==> config.mk <==
export PLATFORM = asap7
export DESIGN_NAME = vid_timing_gen
export DESIGN_NICKNAME = d
export VERILOG_FILES = /design/src/rtl/vid_timing_gen.sv
export SDC_FILE = /design/constraint.sdc
export NUM_CORES = 1
export LEC_CHECK = 0
export BUFFER_PORTS_ARGS = -buffer_cell BUFx2_ASAP7_75t_R
export CORE_MARGIN = 2.5
export CORE_UTILIZATION = 59
export CORNER = WC
export CTS_CLUSTER_SIZE = 8
export DETAILED_ROUTE_END_ITERATION = 16
export PLACE_DENSITY = 0.87
export SETUP_SLACK_MARGIN = 2.0
export SLEW_MARGIN = 30
export SYNTH_ARGS = -nofsm -noshare
export SYNTH_HDL_FRONTEND = slang
export SYNTH_SLANG_ARGS = --single-unit
==> constraint.sdc <==
# times in ps, capacitances in fF
create_clock -name clk_i -period 580 [get_ports clk_i]
set_input_delay 87 -clock clk_i [delete_from_list [all_inputs] [get_ports clk_i]]
set_output_delay 87 -clock clk_i [all_outputs]
set_load 2 [all_outputs]
==> src/rtl/vid_timing_gen.sv <==
// Raster timing generator: free-running h/v counters, registered sync/enable strobes
// and a selectable test pattern (colour bars, gray ramp, checkerboard, solid white).
module vid_timing_gen #(
    parameter int H_WIDTH  = 1920,
    parameter int H_START  = 2008,
    parameter int H_SYNC   = 44,
    parameter int H_TOTAL  = 2200,
    parameter int V_HEIGHT = 1080,
    parameter int V_START  = 1084,
    parameter int V_SYNC   = 5,
    parameter int V_TOTAL  = 1125,
    parameter bit HS_POL   = 1'b1,
    parameter bit VS_POL   = 1'b1,
    parameter int KH       = 30,
    parameter int KV       = 30
) (
    input  logic                       clk_i,
    input  logic                       rst_i,
    input  logic                       en_i,
    input  logic [1:0]                 pattern_i,
    output logic                       hs_o,
    output logic                       vs_o,
    output logic                       de_o,
    output logic [23:0]                data_o,
    output logic [$clog2(H_TOTAL)-1:0] x_o,
    output logic [$clog2(V_TOTAL)-1:0] y_o,
    output logic                       sof_o
);

    localparam int HW    = $clog2(H_TOTAL);
    localparam int VW    = $clog2(V_TOTAL);
    localparam int HCW   = (HW < 8) ? 8 : HW;  // keep h[7:0] addressable for the ramp
    localparam int BAR_W = (H_WIDTH >= 8) ? H_WIDTH / 8 : 1;
    localparam int BCW   = $clog2(BAR_W + 1);
    localparam int KXW   = $clog2(KH + 1);
    localparam int KYW   = $clog2(KV + 1);

    generate
        if (!(H_WIDTH < H_START && H_START + H_SYNC <= H_TOTAL &&
              V_HEIGHT < V_START && V_START + V_SYNC <= V_TOTAL)) begin : g_bad_timing
            $error("vid_timing_gen: illegal timing parameters");
        end
    endgenerate

    typedef enum logic {IDLE, RUN} state_t;

    typedef struct packed {
        logic        hs;
        logic        vs;
        logic        de;
        logic        sof;
        logic [23:0] data;
    } vout_t;

    state_t         state_q, state_d;
    logic [1:0]     pat_q;
    logic [HCW-1:0] h;
    logic [VW-1:0]  v;
    logic [BCW-1:0] bar_cnt;
    logic [2:0]     bar_idx;
    logic [KXW-1:0] kx_cnt;
    logic [KYW-1:0] ky_cnt;
    logic           bx, by;
    int             hi, vi;
    logic           line_end, frame_end, pat_load;
    vout_t          vo;

    assign hi        = int'(h);
    assign vi        = int'(v);
    assign line_end  = (hi == H_TOTAL - 1);
    assign frame_end = line_end && (vi == V_TOTAL - 1);

    always_comb begin
        state_d  = state_q;
        pat_load = 1'b0;
        case (state_q)
            IDLE: if (en_i) begin
                state_d  = RUN;
                pat_load = 1'b1;
            end
            RUN: if (frame_end) begin
                state_d  = en_i ? RUN : IDLE;
                pat_load = en_i;
            end
            default: state_d = IDLE;
        endcase
    end

    always_ff @(posedge clk_i or posedge rst_i) begin
        if (rst_i) begin
            state_q <= IDLE;
            pat_q   <= 2'd0;
            h       <= '0;
            v       <= '0;
            bar_cnt <= '0;
            bar_idx <= '0;
            kx_cnt  <= '0;
            bx      <= 1'b0;
            ky_cnt  <= '0;
            by      <= 1'b0;
        end else begin
            state_q <= state_d;
            if (pat_load) pat_q <= pattern_i;
            if (state_q != RUN) begin
                h       <= '0;
                v       <= '0;
                bar_cnt <= '0;
                bar_idx <= '0;
                kx_cnt  <= '0;
                bx      <= 1'b0;
                ky_cnt  <= '0;
                by      <= 1'b0;
            end else if (line_end) begin
                h       <= '0;
                bar_cnt <= '0;
                bar_idx <= '0;
                kx_cnt  <= '0;
                bx      <= 1'b0;
                if (frame_end) begin
                    v      <= '0;
                    ky_cnt <= '0;
                    by     <= 1'b0;
                end else begin
                    v <= v + VW'(1);
                    if (int'(ky_cnt) == KV - 1) begin
                        ky_cnt <= '0;
                        by     <= ~by;
                    end else begin
                        ky_cnt <= ky_cnt + KYW'(1);
                    end
                end
            end else begin
                h <= h + HCW'(1);
                // Last bar saturates, absorbing any remainder pixels.
                if (bar_idx != 3'd7) begin
                    if (int'(bar_cnt) == BAR_W - 1) begin
                        bar_cnt <= '0;
                        bar_idx <= bar_idx + 3'd1;
                    end else begin
                        bar_cnt <= bar_cnt + BCW'(1);
                    end
                end
                if (int'(kx_cnt) == KH - 1) begin
                    kx_cnt <= '0;
                    bx     <= ~bx;
                end else begin
                    kx_cnt <= kx_cnt + KXW'(1);
                end
            end
        end
    end

    always_comb begin
        vo      = '0;
        vo.de   = (hi < H_WIDTH) && (vi < V_HEIGHT);
        vo.hs   = (hi >= H_START && hi < H_START + H_SYNC) ? HS_POL : ~HS_POL;
        vo.vs   = (vi >= V_START && vi < V_START + V_SYNC) ? VS_POL : ~VS_POL;
        vo.sof  = vo.de && (hi == 0) && (vi == 0);
        if (vo.de) begin
            case (pat_q)
                // Bar order white..black maps to R=~idx[1], G=~idx[2], B=~idx[0].
                2'd0:    vo.data = {{8{~bar_idx[1]}}, {8{~bar_idx[2]}}, {8{~bar_idx[0]}}};
                2'd1:    vo.data = {3{h[7:0]}};
                2'd2:    vo.data = (bx ^ by) ? 24'h000000 : 24'hFFFFFF;
                default: vo.data = 24'hFFFFFF;
            endcase
        end
    end

    always_ff @(posedge clk_i or posedge rst_i) begin
        if (rst_i) begin
            hs_o   <= ~HS_POL;
            vs_o   <= ~VS_POL;
            de_o   <= 1'b0;
            sof_o  <= 1'b0;
            data_o <= '0;
            x_o    <= '0;
            y_o    <= '0;
        end else if (state_q != RUN) begin
            hs_o   <= ~HS_POL;
            vs_o   <= ~VS_POL;
            de_o   <= 1'b0;
            sof_o  <= 1'b0;
            data_o <= '0;
            x_o    <= '0;
            y_o    <= '0;
        end else begin
            hs_o   <= vo.hs;
            vs_o   <= vo.vs;
            de_o   <= vo.de;
            sof_o  <= vo.sof;
            data_o <= vo.data;
            x_o    <= h[HW-1:0];
            y_o    <= v;
        end
    end

endmodule

Word level (Yosys, flattened, before mapping) --
Cells that the tools add are included.
Storage, ports and cells: flip-flop bits (word level) 100, output and inout bits 51, logic and storage cells 104
Operators by class: $add $sub $neg 6, magnitude comparators 6, eq/ne operators 13, mux-type cells 44, bitwise gates (word level) 7, reductions and logical operators 11
Operators with widths (count):
- $mux W24 | 3
- $pmux W24 S3 | 1
- $logic_not A32 Y1 | 2
- $mux W11 | 4
- $mux W12 | 3
- $mux W5 | 7
- $mux W8 | 4
- $lt A11 B11 Y1 const B | 2
- $mux W1 | 16
- $add A12 B1 Y12 const B | 1
- $eq A12 B12 Y1 const B | 1
- $ge A12 B11 Y1 const B | 1
- $lt A12 B11 Y1 const B | 1
- $lt A12 B12 Y1 const B | 1
- $mux W3 | 4
- $ne A3 B1 Y1 const B | 4
- $add A11 B1 Y11 const B | 1
- $eq A11 B11 Y1 const B | 1
- $ge A11 B11 Y1 const B | 1
- $add A5 B1 Y5 const B | 2
- $eq A5 B3 Y1 const B | 2
- $add A8 B1 Y8 const B | 1
- $eq A8 B6 Y1 const B | 1
- $logic_and A1 B1 Y1 | 6
- other kinds (10) | 17

Longest topological paths before layout --
Gate-level depths: netlist of run 1.
word-level depth 5, gate-level depth with buffers 8

Worst setup path before layout of run 1 --
No wires, ideal clock.
path type flip-flop to flip-flop, start point reg h[2], end point reg h[10], library setup time 33.0 ps, data arrival time 437.3 ps, required time 547.0 ps, path slack 109.7 ps, cell stages (with the launch flop) 8, buffers on the path 2, period minus slack after synthesis 470.3 ps, cell sequence DFFASRHQNx1 -> BUFx6f -> OR4x1 -> OR4x1 -> OR4x1 -> NAND2x1 -> OA211x2 -> BUFx3
On the way: longest elaborated chain between the ends 3
Ends and longest elaborated chain:
- start, declared | line 57 | logic [HCW-1:0] h;
- start signal, assigned | line 133 | h <= h + HCW'(1);
- $add A12 B1 Y12 or $eq A12 B12 Y1 (tied branches) | line 133, 70
- $mux W12 * | line 113 | end else if (line_end) begin
- $mux W12 * | line 104 | if (state_q != RUN) begin
Mark *: on every way between the ends. The rest lies on a longest branch, timed or not. A chain may end at the register's enable or synchronous reset.

Worst setup path in the final report of run 1 --
start point reg h[2], end point reg ky_cnt[4]
On the way: longest elaborated chain between the ends 5
Ends and longest elaborated chain:
- $eq A12 B12 Y1 * | line 70 | assign line_end = (hi == H_TOTAL - 1);
- $logic_and A1 B1 Y1 | line 71 | assign frame_end = line_end && (vi == V_TOTAL - 1);
- $mux W5 | line 119 | if (frame_end) begin
- $mux W5 | line 113
- $mux W5 | line 104
- end signal, assigned | line 129 | ky_cnt <= ky_cnt + KYW'(1);
- end, declared | line 62 | logic [KYW-1:0] ky_cnt;
Mark *: on every way between the ends. The rest lies on a longest branch, timed or not. The select of a mux whose other input is x is not followed.

==> results of run 1 <==
-- kinds of logic after synthesis --
group	after synthesis	share of synthesized area, %
AOI/OAI and AO/OA	84	13.2
xor gates and xnor gates	15	3.48
buffers and inverters	109	8.91
DFF	100	54.9
other	1	0.0633
and+or+nand+nor	144	19.4
-- layout by cell type, fill, tap and decap left out, drive strengths merged, types with 4 or more instances in the layout --
cell type,count
NOR2,34
BUF,85
NAND2,15
OA211,8
AOI21,7
OA21,29
AO21,11
AND3,22
AND2,19
AND4,11
OR4,13
OAI21,26
TIEHI,100
XOR2,8
INV,77
XNOR2,7
DFFASRHQN,100
NOR3,5
OR3,18
OR2,4
-- cell usage after synthesis, types with 4 or more instances --
master	instances
OR3x1	18
OAI21x1	26
OR2x2	4
BUFx3	7
OR4x1	13
AND3x1	22
NAND2x1	15
NOR2x1	34
NOR3x1	5
OA21x2	29
AND2x2	19
AOI21x1	7
XNOR2x2	7
OA211x2	8
BUFx2	24
XOR2x2	8
AND4x1	11
AO21x1	11
INVx1	74
DFFASRHQNx1	100
-- worst min-delay path by stage --
stage          startpoint   endpoint
2_1_floorplan        v[3]     y_o[3]
3_3_place_gp         v[9]     y_o[9]
3_5_place_dp         v[9]     y_o[9]
4_1_cts             rst_i  kx_cnt[3]
5_1_grt             rst_i  kx_cnt[3]
6_report            rst_i  kx_cnt[3]
-- area by class of cell --
| type | instances | area (um2) | area share [%] |
|---|---|---|---|
| Timing Repair Buffer | 72 | 5.76 | 7.16 |
| Multi-Input combinational cell | 243 | 24.9 | 31.0 |
| Tie cell | 100 | 4.37 | 5.44 |
| Inverter | 74 | 3.28 | 4.08 |
| Tap cell | 78 | 2.27 | 2.83 |
| Clock inverter | 3 | 0.321 | 0.399 |
| Sequential cell | 100 | 37.9 | 47.1 |
| Clock buffer | 13 | 1.57 | 1.96 |
-- state kept, by name (all words and copies together), names as in the netlist --
name and count:
data_o 24, h 12, x_o 12, v 11, y_o 11, bar_cnt 8
kx_cnt 5, ky_cnt 5, bar_idx 3, pat_q 2, bx 1, by 1
de_o 1, hs_o 1, sof_o 1, state_q 1, vs_o 1
-- power groups by stage --
stage	sequential, W	clock [W]	combinational [W]
2_1_floorplan	0.000194	0	0.000125
6_report	0.000194	0.0000931	0.000148
4_1_cts	0.000194	0.0000936	0.000150
5_1_grt	0.000196	0.0000981	0.000157
3_5_place_dp	0.000199	0	0.000150
3_3_place_gp	0.000197	0	0.000147
-- routing by layer --
metal | part of all wire, % | vias to the layer above | GRT usage [%] | wire (um)
M1 | - | 1644 | - | -
M3 | 54 | 268 | 12.2 | 605
M2 | 33 | 2396 | 11.3 | 368
M7 | 0 | - | 0 | 0
M4 | 10 | 39 | 1.47 | 114
M6 | 0 | 0 | 0 | 0
M5 | 3.0 | 0 | 1.61 | 34
-- worst register-to-register path: cells and delay by family, from the launching register on --
kind / cells / stage delay, ps
AND/OR/NAND/NOR: 3 / 184
AO/OA/AOI/OAI: 2 / 76
flip-flops: 1 / 145
buffers and inverters: 1 / 68
-- metrics by stage --
step                      worst slack [ps]  instance area (um2)  power, W  utilization, %
after floorplan                       24.3                 73.4  0.000319               -
after detailed placement              86.3                 78.5  0.000348            69.4
after global placement                99.0                 78.0  0.000344            68.9
after CTS                             84.6                 80.4  0.000438            71.1
final                                 81.4                 80.4  0.000436            71.1
after global routing                  65.2                 80.4  0.000452            71.1
==> impl_metrics.yaml, run 1 <==
critical_path:
  critPathLaunchType: "register"
  r2r-end: "ky_cnt[4]"
  path_class: "reg -> reg"
  cp_data_required_time_ps: 648
  r2r_slack_ps: 81
  cp-endpoint: "ky_cnt[4]"
  end_kind: "register"
  crit_slowest_cell: "DFFASRHQNx1"
  r2r_start: "h[2]"
  arrival_ps: 566
  crit_cells: 6
  worst_path_largest_cell_delay_ps: 145
  worstPathMaxFanout: 9
  cp_cell_sequence: "NOR3x1 -> AND4x1 -> BUFx2 -> OR2x2 -> AO21x1 -> OA211x2"
  worst-path-buf-inv: 1
  startpoint: "h[2]"
  reg2reg_depth: 6
  critPathTopFamily: "simple AND/OR/NAND/NOR gates"
die:
  core_area_um2: 113
  initial_utilization_pct: 61.0
  die_height_um: 15.8
  rows: 39
  dieArea_um2: 250
  ios: 56
  dieWidth_um: 15.8
sta:
  finalCriticalPeriod_ps: 499
  finalClockSkew_ps: 9.30
  setup_viol: 0
  period_share_pct: 86.0
  relSlewSlack_pct: 40.9
  hold_slack_ps: 2.82
  rsz0062_at_grt: "false"
  fin_setup_tns_ps: 0
  fmax_ghz: 2.01
  tightest_slew_ps: 189
  final_hold_viol_count: 0
  drv_slew: 0
yosys:
  avgSynthCellArea_um2: 0.152
  synth-main-ff-cell: "DFFASRHQNx1"
  yosysWarnings: 1
  synth_top_area_cell: "DFFASRHQNx1"
  yosysUniqueCellTypes: 28
  seq_area_frac_synth_pct: 54.9
  yosys-top-cells-area: "DFFASRHQNx1 (55%), INVx1 (4.7%), OAI21x1 (4.4%), NOR2x1 (4.3%), OA21x2 (4.3%)"
  async_reset_ff_share_pct: 100
  synth_seq_cells: 100
  syn_area_um2: 69.1
  yosys.area.top_type_share_pct: 54.9
  syn-instance-count: 453
clocking:
  clockRootBuffer: "BUFx4"
  postCtsSetupRepairBufs: 0
  cts_resized: 0
  cts_inserted_buffers: 9
  htreeDepth: 3
  worstSkewPairLatency_ps: 97
  cts.sinks: 100
  clkTransAtPathRegs_ps: 46
  cts_tree: "done"
  cts_hold_buffers: 0
  clockBufferDepth: 2
route:
  routedWlPerCell_um: 1.64
  first_iter_violations: 83
  dr.pass1.iters: 3
  ant_nets: 0
  route.detailed.drc: 0
  wirelength_um: 1120
  vias_per_cell: 6.36
  dr_total_vias: 4347
power_and_ir_drop:
  pwr-share-seq_pct: 44.6
  swShare_pct: 33.1
  ir_drop_uv: 3230
  leakagePower_nw: 784
  power.share.clock_pct: 21.4
  p_comb_share_pct: 34.1
  power.density_nw_per_um2: 5420
  p_int_w: 0.000290
  switchingPower_w: 0.000144
placed_design:
  placed_cells: 667
  dp_hpwl_um: 882
  place_congestion: 0.517
  portBuffers: 55
global_route:
  grt_pass1_vias: 3948
  grt_pass1_wl_um: 1850
  grt-ovfl-total: 0
  grt_max_degree: 34
  track_usage_pct: 5.50
finish:
  syn_to_final_growth_pct: 16.5
  drive_gt1_share_pct: 27.3
  final_cells: 683
  num-fill-cells: 507
  final_nets: 605
  num_antenna_cells: 0
run:
  drv_cap: 0
hold_path:
  hp-class: "in -> async"
run_status:
  status: "finished, final reports clean"
No activity file was read; power rests on OpenSTA's default activity.
==> run 2, diff against run 1 <==
PLACE_DENSITY = 0.81   (was 0.87)
==> run 2 against run 1 <==
Worst hold slack better by 17 ps. Sequential share of layout area hardly changed. Design area hardly changed. Critical path type unchanged. Largest cell class unchanged. Largest power group unchanged.
==> impl_metrics.yaml, run 2 (same netlist as run 1, synthesis figures left out) <==
run_status:
  status: "finished, final reports clean"
route:
  first_iter_violations: 86
  route.detailed.drc: 0
  drt-m2-wl_um: 382
  vias_per_cell: 6.15
  wl_m3_um: 592
  wirelength_um: 1130
  route.m4.wl_um: 120
  ant_nets: 0
  dr.pass1.iters: 3
  routedWlPerCell_um: 1.66
  dr_total_vias: 4192
clocking:
  worstSkewPairLatency_ps: 97
  cts_resized: 0
  cts.sinks: 100
  clkTransAtPathRegs_ps: 45
  clockBufferDepth: 2
  postCtsSetupRepairBufs: 0
  cts_inserted_buffers: 9
  htreeDepth: 3
  cts_tree: "done"
  cts_hold_buffers: 1
  clockRootBuffer: "BUFx4"
die:
  core_area_um2: 113
  initial_utilization_pct: 61.0
  rows: 39
  dieArea_um2: 250
  dieWidth_um: 15.8
  die_height_um: 15.8
  ios: 56
power_and_ir_drop:
  power.density_nw_per_um2: 5360
  leakagePower_nw: 781
  total_power_w: 0.000432
  ir_drop_uv: 3370
sta:
  drv_slew: 0
  fmax_ghz: 2.01
  final_hold_viol_count: 0
  tightest_slew_ps: 171
  period_share_pct: 85.8
  fin_setup_tns_ps: 0
  finalClockSkew_ps: 7.49
  relSlewSlack_pct: 46.5
  fin_ws_ps: 82.1
  rsz0062_at_grt: "false"
  setup_viol: 0
  finalCriticalPeriod_ps: 498
finish:
  layout_common_cells: "DFFASRHQNx1 (100), TIEHIx1 (100), INVx1 (73), BUFx2 (68), NOR2x1 (34)"
  drive_gt1_share_pct: 27.2
  final_nets: 604
  fin_util_pct: 71.1
  num_antenna_cells: 0
  reg_top3: "data_o x24, h x12, x_o x12"
  syn_to_final_growth_pct: 16.6
  regMostFlops: "data_o"
  largest_register_ffs: 24
critical_path:
  r2r_slack_ps: 82
  cp_common_cell: "AND4x1"
  worst_path_largest_cell_delay_ps: 132
  r2r_start: "h[3]"
  crit_slowest_cell: "DFFASRHQNx1"
  r2r-end: "v[4]"
  end_kind: "register"
  critPathTopFamily: "simple AND/OR/NAND/NOR gates"
  worst-path-buf-inv: 1
  startpoint: "h[3]"
  path_class: "reg -> reg"
  cp_cell_sequence: "AND4x1 -> AND4x1 -> BUFx2 -> AND3x1 -> XNOR2x2 -> AND2x2"
  arrival_ps: 567
  reg2reg_depth: 6
  worstPathMaxFanout: 12
  cp_data_required_time_ps: 649
  critPathLaunchType: "register"
global_route:
  grt_pass1_wl_um: 1880
  track_usage_pct: 5.66
  grt_pass1_vias: 3964
  grt-ovfl-total: 0
  grt_max_degree: 32
placed_design:
  portBuffers: 55
  place_congestion: 0.518
  dp_hpwl_um: 890
  dp_slack_ps: 94.4
run:
  drv_cap: 0
hold_path:
  min_to: "pat_q[1]"
  hp-start: "pattern_i[1]"
  hp-class: "in -> reg"
  hold_depth: 2
run 2: where the power goes:
group           total, W  internal, W  switching, W
Combinational   0.000141    0.0000743     0.0000663
Clock          0.0000919    0.0000376     0.0000542
Sequential      0.000199     0.000172     0.0000264
Total           0.000432     0.000284      0.000147
run 2: per-stage QoR:
stage          std cells  hold slack [ps]  instance area, um2
3_5_place_dp         665              102                78.4
3_3_place_gp         663              101                77.8
2_1_floorplan        552             92.7                73.4
4_1_cts              682             17.9                80.5
5_1_grt              682             13.6                80.5
6_report             682             20.1                80.5
run 2: worst max path at each step:
| stage | to | slack [ps] | cells after the start |
|---|---|---|---|
| 2_1_floorplan | bar_cnt[0] | 24 | 1 |
| 3_3_place_gp | h[8] | 104 | 5 |
| 3_5_place_dp | v[4] | 94 | 6 |
| 4_1_cts | v[4] | 89 | 6 |
| 5_1_grt | v[0] | 73 | 6 |
| 6_report | v[4] | 82 | 6 |
run 2: final cells by class:
| cell class | count | area, um2 |
|---|---|---|
| Tap cell | 78 | 2.27 |
| Tie cell | 100 | 4.37 |
| Clock buffer | 11 | 1.33 |
| Sequential cell | 100 | 37.9 |
| Multi-Input combinational cell | 243 | 24.9 |
| Inverter | 74 | 3.28 |
| Timing Repair Buffer | 71 | 5.69 |
| Clock inverter | 5 | 0.700 |
| Fill cell | 543 | 32.7 |
run 2: metal layers:
layer  GRT usage (%)  vias up  part of all wire, %
M1                 -     1642                    -
M3              12.0      246                   52
M7                 0        -                    0
M6                 0        0                    0
M4              1.66       32                   11
M2              12.0     2272                   34
M5              1.86        0                  3.4
run 2: worst reg2reg max path, stage by stage, from the launching register on:
cell and delay [ps]:
DFFASRHQNx1 132, AND4x1 68, AND4x1 70, BUFx2 70
AND3x1 62, XNOR2x2 41, AND2x2 29
==> run 3, diff against run 2 <==
GPL_TIMING_DRIVEN = 0   (was default)
==> run 3 against run 2 <==
Die area is the same. Power grew 0.30%. Non-clock buffer count grew 23. Setup slack lost 7.7 ps. Via count grew 3.8%. Critical path depth grew 1.
==> impl_metrics.yaml, run 3 (same netlist as run 1, synthesis figures left out) <==
die:
  core_area_um2: 113
  initial_utilization_pct: 61.0
  die_height_um: 15.8
  rows: 39
  dieArea_um2: 250
  ios: 56
  dieWidth_um: 15.8
finish:
  multi_input_area_um2: 24.9
  fin_util_pct: 72.8
  num_antenna_cells: 0
  syn_to_final_growth_pct: 19.3
  seq_area_um2: 37.9
  num-fill-cells: 562
  drive_gt1_share_pct: 29.8
  layout_common_cells: "DFFASRHQNx1 (100), TIEHIx1 (100), BUFx2 (81), INVx1 (73), NOR2x1 (34)"
  regMostFlops: "data_o"
  final_nets: 627
  largest_register_ffs: 24
  reg_top3: "data_o x24, h x12, x_o x12"
clocking:
  clockBufferDepth: 2
  worstSkewPairLatency_ps: 96
  cts_inserted_buffers: 9
  clockRootBuffer: "BUFx4"
  cts.sinks: 100
  cts_resized: 0
  htreeDepth: 3
  clkTransAtPathRegs_ps: 43
  cts_hold_buffers: 0
  postCtsSetupRepairBufs: 0
  cts_tree: "done"
route:
  routedWlPerCell_um: 1.65
  first_iter_violations: 94
  vias_per_cell: 6.17
  drt-m2-wl_um: 402
  ant_nets: 0
  wirelength_um: 1170
  wl_m3_um: 613
  dr_total_vias: 4353
  route.detailed.drc: 0
  route.m4.wl_um: 116
  dr.pass1.iters: 2
run_status:
  status: "finished, final reports clean"
hold_path:
  hp-start: "pattern_i[0]"
  hp-class: "in -> reg"
critical_path:
  startpoint: "h[1]"
  path_class: "reg -> reg"
  critPathLaunchType: "register"
  end_kind: "register"
  r2r_start: "h[1]"
  worstPathMaxFanout: 8
  cp_data_required_time_ps: 646
  arrival_ps: 572
sta:
  relSlewSlack_pct: 58.6
  final_hold_viol_count: 0
  fin_ws_ps: 74.4
  finalCriticalPeriod_ps: 506
  rsz0062_at_grt: "false"
  drv_slew: 0
  finalClockSkew_ps: 7.96
  tightest_slew_ps: 132
  fmax_ghz: 1.98
  period_share_pct: 87.2
  setup_viol: 0
power_and_ir_drop:
  power.density_nw_per_um2: 5260
  ir_drop_uv: 3210
  leakagePower_nw: 835
run:
  drv_cap: 0
global_route:
  track_usage_pct: 5.73
  grt_max_degree: 32
  grt_pass1_wl_um: 1920
  grt-ovfl-total: 0
  grt_pass1_vias: 4060
placed_design:
  dp_hpwl_um: 916
  place_congestion: 0.517
  portBuffers: 55
  dp_slack_ps: 90.9
[run 3: cell count changes in the layout (fill, tap and decap cells not counted), sizes merged]
cell	previous run	this run
BUF	82	105
CKINVDC	1	0
INV	78	79
[run 3: layout make-up]
type,instances,share of cell area (%)
Tap cell,78,2.76
Buffer,35,3.54
Clock inverter,5,0.513
Sequential cell,100,46.0
Timing Repair Buffer,59,6.12
Clock buffer,11,1.45
Tie cell,100,5.31
Multi-Input combinational cell,243,30.3
Inverter,74,3.98
[run 3: through the flow]
stage                     total power, W  instances  setup TNS [ps]  hold slack, ps  area, um2
after floorplan                 0.000319        552               0            92.7       73.4
after global placement          0.000350        685          -10461             100       79.7
after detailed placement        0.000354        688               0            99.9       80.7
after CTS                       0.000436        704               0            2.58       82.3
after global routing            0.000450        705               0            14.4       82.4
final                           0.000433        705               0            21.3       82.4
[run 3: final timing paths]
| check | cells after the start | end | slack (ps) |
|---|---|---|---|
| min in group asynchronous | 3 | data_o[21] | 29 |
| max reg2reg | 7 | h[10] | 74 |
| min | 2 | pat_q[0] | 21 |
| max in group asynchronous | 5 | v[7] | 411 |
| min reg2reg | 1 | x_o[10] | 96 |
| max | 7 | h[10] | 74 |
[run 3: report_power, final]
part / leakage, nW / switching, W / internal [W]
combinational: 587 / 0.0000748 / 0.0000811
clock: 26.8 / 0.0000521 / 0.0000324
sequential: 222 / 0.0000196 / 0.000172
total: 835 / 0.000146 / 0.000286
[run 3: metal layers]
metal,GRT usage (%),part of all wire (%),vias up
M4,1.58,9.9,37
M6,0,0,0
M2,11.9,34,2382
M3,12.5,53,246
M1,-,-,1688
M5,1.69,2.8,0
M7,0,0,-
[run 3: worst max-delay path: stages, from the launching register on]
cell and delay [ps]:
DFFASRHQNx1 102, BUFx6f 42, OR4x1 74, OR4x1 94, OR4x1 75, NAND2x1 19
OA211x2 42, BUFx3 24
